$ cat src/rtl/nibble_serial_add_ctrl_pkg.sv
// Shared definitions for the nibble-serial adder sequencer.
// Contents: controller state encoding and the slice width constant.
package nibble_serial_add_ctrl_pkg;

  localparam int unsigned NIBBLE_W = 4;

  typedef enum logic {
    ST_IDLE = 1'b0,
    ST_RUN  = 1'b1
  } state_t;

endpackage

$ cat src/rtl/nibble_serial_add_ctrl_fa4.sv
// Combinational 4-bit adder slice, shared by the nibble-serial sequencer.
// Ports:
//   i_a, i_b  : 4-bit addends
//   i_c_in    : carry in
//   o_sum     : 4-bit sum
//   o_c_out   : carry out of bit 3
module nibble_serial_add_ctrl_fa4
  import nibble_serial_add_ctrl_pkg::*;
(
  input  logic [NIBBLE_W-1:0] i_a,
  input  logic [NIBBLE_W-1:0] i_b,
  input  logic                i_c_in,
  output logic [NIBBLE_W-1:0] o_sum,
  output logic                o_c_out
);

  logic [NIBBLE_W:0] w_full;

  assign w_full  = (NIBBLE_W+1)'(i_a) + (NIBBLE_W+1)'(i_b) + (NIBBLE_W+1)'(i_c_in);
  assign o_sum   = w_full[NIBBLE_W-1:0];
  assign o_c_out = w_full[NIBBLE_W];

endmodule

$ cat src/rtl/nibble_serial_add_ctrl.sv
// WIDTH-bit adder built from one 4-bit slice used once per clock, LS nibble first.
// Ports:
//   clk, rst     : clock, synchronous active-high reset
//   start        : request, accepted only while idle
//   a, b, c_in   : operands and carry-in, captured with an accepted start
//   busy         : operation in progress
//   done         : one-cycle pulse when sum/c_out/ovf are updated
//   sum, c_out   : result and carry out of the last completed operation
//   ovf          : two's-complement overflow of the last completed operation
module nibble_serial_add_ctrl
  import nibble_serial_add_ctrl_pkg::*;
#(
  parameter int unsigned WIDTH = 16
) (
  input  logic             clk,
  input  logic             rst,
  input  logic             start,
  input  logic [WIDTH-1:0] a,
  input  logic [WIDTH-1:0] b,
  input  logic             c_in,
  output logic             busy,
  output logic             done,
  output logic [WIDTH-1:0] sum,
  output logic             c_out,
  output logic             ovf
);

  localparam int unsigned NIBBLES = WIDTH / NIBBLE_W;
  localparam int unsigned CNT_W   = (NIBBLES > 1) ? $clog2(NIBBLES) : 1;
  localparam logic [CNT_W-1:0] LAST_CNT = CNT_W'(NIBBLES - 1);

  generate
    if ((WIDTH % NIBBLE_W) != 0 || WIDTH < NIBBLE_W) begin : g_bad_width
      $error("nibble_serial_add_ctrl: WIDTH must be a non-zero multiple of 4");
    end
  endgenerate

  state_t             r_state;
  logic [CNT_W-1:0]   r_cnt;
  logic [WIDTH-1:0]   r_a;
  logic [WIDTH-1:0]   r_b;
  logic [WIDTH-1:0]   r_res;
  logic               r_carry;

  logic [NIBBLE_W-1:0] w_slice_sum;
  logic                w_slice_co;
  logic                w_carry_msb;
  logic [WIDTH-1:0]    w_res_next;

  nibble_serial_add_ctrl_fa4 u_slice (
    .i_a     (r_a[NIBBLE_W-1:0]),
    .i_b     (r_b[NIBBLE_W-1:0]),
    .i_c_in  (r_carry),
    .o_sum   (w_slice_sum),
    .o_c_out (w_slice_co)
  );

  // New slice result enters at the MSB end; after NIBBLES shifts the LS nibble sits at bit 0.
  assign w_res_next  = (r_res >> NIBBLE_W) | (WIDTH'(w_slice_sum) << (WIDTH - NIBBLE_W));
  // Carry into the result MSB, recovered from the top bit of the final slice.
  assign w_carry_msb = r_a[NIBBLE_W-1] ^ r_b[NIBBLE_W-1] ^ w_slice_sum[NIBBLE_W-1];

  // Sequencer: operand capture, per-nibble shift/accumulate, result publish.
  always_ff @(posedge clk) begin
    if (rst) begin
      r_state <= ST_IDLE;
      r_cnt   <= '0;
      r_a     <= '0;
      r_b     <= '0;
      r_res   <= '0;
      r_carry <= 1'b0;
      busy    <= 1'b0;
      done    <= 1'b0;
      sum     <= '0;
      c_out   <= 1'b0;
      ovf     <= 1'b0;
    end else begin
      done <= 1'b0;
      case (r_state)
        ST_IDLE: begin
          if (start) begin
            r_a     <= a;
            r_b     <= b;
            r_carry <= c_in;
            r_cnt   <= '0;
            busy    <= 1'b1;
            r_state <= ST_RUN;
          end
        end
        ST_RUN: begin
          r_a     <= r_a >> NIBBLE_W;
          r_b     <= r_b >> NIBBLE_W;
          r_res   <= w_res_next;
          r_carry <= w_slice_co;
          r_cnt   <= r_cnt + CNT_W'(1);
          if (r_cnt == LAST_CNT) begin
            sum     <= w_res_next;
            c_out   <= w_slice_co;
            ovf     <= w_carry_msb ^ w_slice_co;
            done    <= 1'b1;
            busy    <= 1'b0;
            r_state <= ST_IDLE;
          end
        end
        default: r_state <= ST_IDLE;
      endcase
    end
  end

endmodule

$ cat config.mk
export PLATFORM = asap7
export DESIGN_NAME = nibble_serial_add_ctrl
export DESIGN_NICKNAME = d
export VERILOG_FILES = /design/src/rtl/nibble_serial_add_ctrl_pkg.sv /design/src/rtl/nibble_serial_add_ctrl_fa4.sv /design/src/rtl/nibble_serial_add_ctrl.sv
export SDC_FILE = /design/constraint.sdc
export NUM_CORES = 1
export LEC_CHECK = 0
export ABC_AREA = 1
export BUFFER_PORTS_ARGS = -buffer_cell BUFx2_ASAP7_75t_R
export CAP_MARGIN = 20
export CORE_ASPECT_RATIO = 1.4
export CORE_UTILIZATION = 58
export CORNER = BC
export CTS_BUF_LIST = BUFx4_ASAP7_75t_R
export CTS_CLUSTER_DIAMETER = 25
export DETAILED_ROUTE_END_ITERATION = 6
export PLACE_DENSITY = 0.95
export REMOVE_ABC_BUFFERS = 1
export SETUP_SLACK_MARGIN = 20.0
export SYNTH_ARGS = -nofsm -noshare
export SYNTH_HDL_FRONTEND = slang
export SYNTH_SLANG_ARGS = --single-unit
$ cat constraint.sdc
# times in ps, capacitances in fF
create_clock -name clk -period 295 [get_ports clk]
set_clock_uncertainty 20 [all_clocks]
set_input_delay 0 -clock clk [delete_from_list [all_inputs] [get_ports clk]]
set_output_delay 0 -clock clk [all_outputs]
set_load 2 [all_outputs]
== Yosys cells after proc, flatten, opt, wreduce, memory -nomap -nowiden ==
Cells that the tools add are included.

* Mux-type cells: 15
* Bitwise gates (word level): 5
* Add/subtract/negate cells: 3
* Reduce and logical (&&, ||, !) cells: 3
* Eq/ne operators: 3

{| class="wikitable"
|+ Operators with widths
! kind !! number
|-
| one-hot mux 16 bit (2 select lines) || 2
|-
| two-way mux 16 bit || 2
|-
| OR 12 x 16 -> 16 bit || 1
|-
| two-way mux 1 bit || 6
|-
| one-hot mux 1 bit (2 select lines) || 3
|-
| adder 4 x 4 -> 5 bit || 1
|-
| adder 5 x 1 -> 5 bit || 1
|-
| one-hot mux 2 bit (2 select lines) || 1
|-
| AND reduction 2 bit || 2
|-
| XOR 1 bit || 3
|-
| adder 2 x 1 -> 2 bit (second input constant) || 1
|-
| == test 2 bit (second input constant) || 1
|-
| two-way mux 2 bit || 1
|-
| != test 2 x 1 -> 1 bit (second input constant) || 1
|-
| != test 2 bit (second input constant) || 1
|-
| OR reduction 2 bit || 1
|-
| NOT 1 bit || 1
|}

* Input port bits: 36
* Output and inout port bits: 20
* Flip-flop bits (word level): 72
* Logic and storage cells: 40

== Longest topological paths before layout ==
* Depth in word-level cells: 4
* Depth in mapped cells: 9
* Gate-level depth less buffers: 9

== Hierarchy ==
From an unflattened synthesis, not the netlist that was laid out.

* Cells, all modules: 363
* Area, all modules: 46.918 µm²

{| class="wikitable"
|+ Modules (own cells, without submodules)
! module !! cells an instance !! area each (µm²) !! instances
|-
| nibble_serial_add_ctrl || 340 || 44.411 || 1
|-
| nibble_serial_add_ctrl_fa4 || 23 || 2.508 || 1
|}

== Least setup slack after synthesis ==
Ideal clock, no wire load.

* Kind: register to register
* Start point: register r_b[0]
* End point: register r_res[14]
* Buffers on the path: 0
* Cell stages (with the launch flop): 8
* Data required time: 259.9 ps
* Setup slack: 61.2 ps
* Arrival: 198.7 ps
* Setup time: 15.1 ps
* Path through: DFFHQNx1 INVx1 FAx1 INVx1 FAx1 FAx1 OA21x2 OA21x2

* Word-level cells in the longest chain between the ends: 3

{| class="wikitable"
|+ RTL lines
! what !! RTL line !! RTL
|-
| start, declared || nibble_serial_add_ctrl.sv:41 || <nowiki>logic [WIDTH-1:0] r_b;</nowiki>
|-
| start signal, assigned || nibble_serial_add_ctrl.sv:92 || <nowiki>r_b <= r_b >> NIBBLE_W;</nowiki>
|-
| adder 4 x 4 -> 5 bit || nibble_serial_add_ctrl_fa4.sv:19 || <nowiki>assign w_full = (NIBBLE_W+1)'(i_a) + (NIBBLE_W+1)'(i_b) + (NIBBLE_W+1)'(i_c_in);</nowiki>
|-
| adder 5 x 1 -> 5 bit || nibble_serial_add_ctrl_fa4.sv:19 ||
|-
| named net u_slice.o_sum[2] || nibble_serial_add_ctrl_fa4.sv:13 || <nowiki>output logic [NIBBLE_W-1:0] o_sum,</nowiki>
|-
| OR 12 x 16 -> 16 bit || nibble_serial_add_ctrl.sv:59 || <nowiki>assign w_res_next = (r_res >> NIBBLE_W) | (WIDTH'(w_slice_sum) << (WIDTH - NIBBLE_W));</nowiki>
|-
| end signal, assigned || nibble_serial_add_ctrl.sv:93 || <nowiki>r_res <= w_res_next;</nowiki>
|-
| end, declared || nibble_serial_add_ctrl.sv:42 || <nowiki>logic [WIDTH-1:0] r_res;</nowiki>
|}

The timed path passes the listed nets, and every way through them passes these cells.
A chain may end at the register's enable or synchronous reset.

== Worst setup path in the final report ==
* Start point: register r_a[0]
* End point: register r_res[14]

* Word-level cells in the longest chain between the ends: 3

{| class="wikitable"
|+ RTL lines
! what !! RTL line !! RTL
|-
| start, declared || nibble_serial_add_ctrl.sv:40 || <nowiki>logic [WIDTH-1:0] r_a;</nowiki>
|-
| start signal, assigned || nibble_serial_add_ctrl.sv:91 || <nowiki>r_a <= r_a >> NIBBLE_W;</nowiki>
|-
| adder 4 x 4 -> 5 bit || nibble_serial_add_ctrl_fa4.sv:19 ||
|-
| adder 5 x 1 -> 5 bit || nibble_serial_add_ctrl_fa4.sv:19 ||
|-
| named net u_slice.o_sum[2] || nibble_serial_add_ctrl_fa4.sv:13 ||
|-
| OR 12 x 16 -> 16 bit || nibble_serial_add_ctrl.sv:59 ||
|}

The timed path passes the listed nets, and every way through them passes these cells.

==> qor.tcl <==
set qor(slew_headroom_pct) 53.2
set qor(synth_seq_area_share_pct) 46.7
set qor(synthDominantAreaCellType) {DFFHQNx1_ASAP7_75t_R}
set qor(worst-endpoint-required_ps) 313
set qor(p_per_area_nw_per_um2) 12500
set qor(h_tree_lvl_count) 3
set qor(hold_class) {input pin to flop}
set qor(report.final.setup_viol) 0
set qor(cpLargestDelayFamily) {adder cells}
set qor(timing.final.max_slew_violations) 0
set qor(layout_worst_path_cycle_share_pct) 83.1
set qor(dp.final_hpwl_um) 494
set qor(post_synth_main_area_contributors) {DFFHQNx1_ASAP7_75t_R 47%, OA21x2_ASAP7_75t_R 12%, AO22x1_ASAP7_75t_R 11%}
set qor(post_synth_inst_count) 316
set qor(setup.worst_path.class) {flop to flop}
set qor(clock_tree.root_cell) {BUFx4_ASAP7_75t_R}
set qor(die_width_um) 9.23
set qor(run_status) {completed}
set qor(route.vias.total) 3761
set qor(clock_tree.buffer_depth) 2
set qor(crit_top_cell) {FAx1_ASAP7_75t_R}
set qor(dieArea_um2) 112
set qor(drt_drc) 0
set qor(postRouteAntennaNets) 0
set qor(worstSetupEndpointType) {flop}
set qor(stdcell_area_um2) 58.9
set qor(placedInstanceArea_um2) 47.3
set qor(worstPathMaxFanout) 3
set qor(via_count_of_the_first_global_routing_pass) 3359
set qor(globalplace.congestion) 0.520
set qor(worst_setup_hold_path_clk_slew_ps) 19
set qor(synth_cell_types) 26
set qor(total_leakage_power_nw) 35.0
set qor(avgSynthCellArea_um2) 0.134
set qor(numClockSinks) 68
set qor(grt.overflow.total) 0
set qor(synth_ff_type) {DFFHQNx1_ASAP7_75t_R}
set qor(floorplan.rows) 37
set qor(max_cap_viol_count) 0
set qor(layout-drive-gt1-share_pct) 57.9
set qor(insertedDiodeCount) 0
set qor(grt_max_degree) 35
set qor(final_period_minus_worst_setup_slack_ps) 245
set qor(rsz0062_at_grt) {false}
set qor(tritoncts.num_buffers) 9
set qor(groute.usage.overall_pct) 10.8
set qor(num-nets-final) 543
set qor(finalHoldViolCount) 0
set qor(crit_path_cell_trace) {INVx1 -> FAx1 -> INVx1 -> FAx1 -> FAx1 -> OA21x2 -> OA21x2}
set qor(boundaryPins) 56
set qor(wl_per_cell_um) 1.91
set qor(clock.fmax_mhz) 4080
set qor(initial_utilization_pct) 59.2
set qor(worstPathBufferInverterCount) 2
set qor(port_buffers) 55
set qor(transition_time_at_the_pin_with_the_least_slew_margin_ps) 150
set qor(synth_commonest_cells) {68 x DFFHQNx1_ASAP7_75t_R, 66 x INVx1_ASAP7_75t_R, 49 x OA21x2_ASAP7_75t_R}
set qor(post_synth_instance_area_um2) 42.5
set qor(die-height_um) 12.1
set qor(timing.critical_path.slowest_stage_cell) {FAx1_ASAP7_75t_R}
set qor(synth_most_common_cell) {DFFHQNx1_ASAP7_75t_R}
set qor(cp-start-kind) {flop}
set qor(detailedRoute.firstPassIterationCount) 4
set qor(synthToLayoutAreaGrowth_pct) 38.5
set qor(critPathArrivalTime_ps) 263
set qor(coreArea_um2) 71.7
set qor(hold-worst-slack_ps) 3.16
set qor(crit_path_max_incr_delay_ps) 61
set qor(yosysWarningCount) 1
set qor(tritoncts) {done}
set qor(ir_worst_vdd_uv) 3160
set qor(number_of_drc_violations_after_detailed_routing_iteration_0) 80
set qor(synth_async_sr_flop_share_pct) 0
set qor(synth_top_area_share_pct) 46.7
set qor(routed_wirelength_um) 1110
set qor(vias_per_cell) 6.46
set qor(first_pass_grt_wire_length_um) 1540
set qor(worst_skew_pair.late_latency_ps) 48
set qor(yosys_register_bits) 68
## state kept, by name (all words and copies together), names as in the netlist
register	cells
r_a	16
r_cnt	2
r_state	1
ovf	1
sum	16
done	1
r_b	16
busy	1
r_carry	1
c_out	1
r_res	12
## area by class of cell
class                      count  area [um^2]
fill                         257         12.9
clock buffer                  12         1.22
sequential                    68         19.8
timing repair buffer         197         14.4
clock inverter                 3        0.190
multi-input combinational    160         18.0
tap                           74         2.16
inverter                      68         3.02
## metal layers
layer / routed length [um] / global-route usage [%] / up-vias
M7: 0 / 0 / -
M6: 0 / 0 / 0
M5: 48 / 3.47 / 0
M4: 126 / 4.86 / 56
M3: 599 / 24.2 / 324
M2: 338 / 19.6 / 1973
M1: - / - / 1408
## layout by cell type, fill, tap and decap left out, drive strengths merged
master and n:
NOR2 10, NAND2 4, XOR2 1, FA 3, AO21 1, OAI21 3, OA211 1, AOI211 2
DFFHQN 68, OA31 1, BUF 209, AOI22 1, AND2 19, OAI22 4, INV 71, AOI21 3
AND3 13, OR3 1, AO22 44, OA21 49
## cells by family (layout without fill, tap and decap cells)
logic type,Yosys count,after routing,synth area share (%)
and+or+nand+nor,47,47,9.85
adders and majority gates,3,3,1.44
DFF,68,68,46.7
AOI/OAI and AO/OA,109,109,30.8
xor gates and xnor gates,1,1,0.377
buffers and inverters,88,280,10.9
## per-stage QoR
step           util [%]  instances  total power, W  setup WS (ps)  TNS [ps]
2_1_floorplan         -        296        0.000457          -28.2      -552
3_3_place_gp       65.9        428        0.000475           55.6         0
3_5_place_dp       65.9        428        0.000477           49.1         0
4_1_cts            78.2        544        0.000712           51.5         0
5_1_grt            82.0        582        0.000751           40.3         0
6_report           82.0        582        0.000737           49.9         0
## worst min-delay path, stage by stage
cell                  delay, ps
BUFx2_ASAP7_75t_R            10
BUFx2_ASAP7_75t_R            27
BUFx2_ASAP7_75t_R            20
OA21x2_ASAP7_75t_R           15
AOI211x1_ASAP7_75t_R          7
## power breakdown
group          switching (W)  internal [W]  leakage [nW]
combinational      0.0000618     0.0000775          22.8
sequential        0.00000886      0.000367          11.1
clock               0.000122      0.000100          1.03
## timing repair
item,4_1_cts,5_1_grt
setup buffers,0,0
resized for setup,0,0
hold buffers,101,38
hold endpoints to repair,54,10
endpoints found under the setup margin,0,0
## worst paths after layout
check,startpoint,to,slack (ps),cells past startpoint
setup / recovery,r_a[0],r_res[14],50,7
hold / removal,start,r_cnt[1],3,5
setup reg to reg,r_a[0],r_res[14],50,7
hold reg to reg,sum[6],sum[6],24,2
Power figures use the tool's default switching activity.
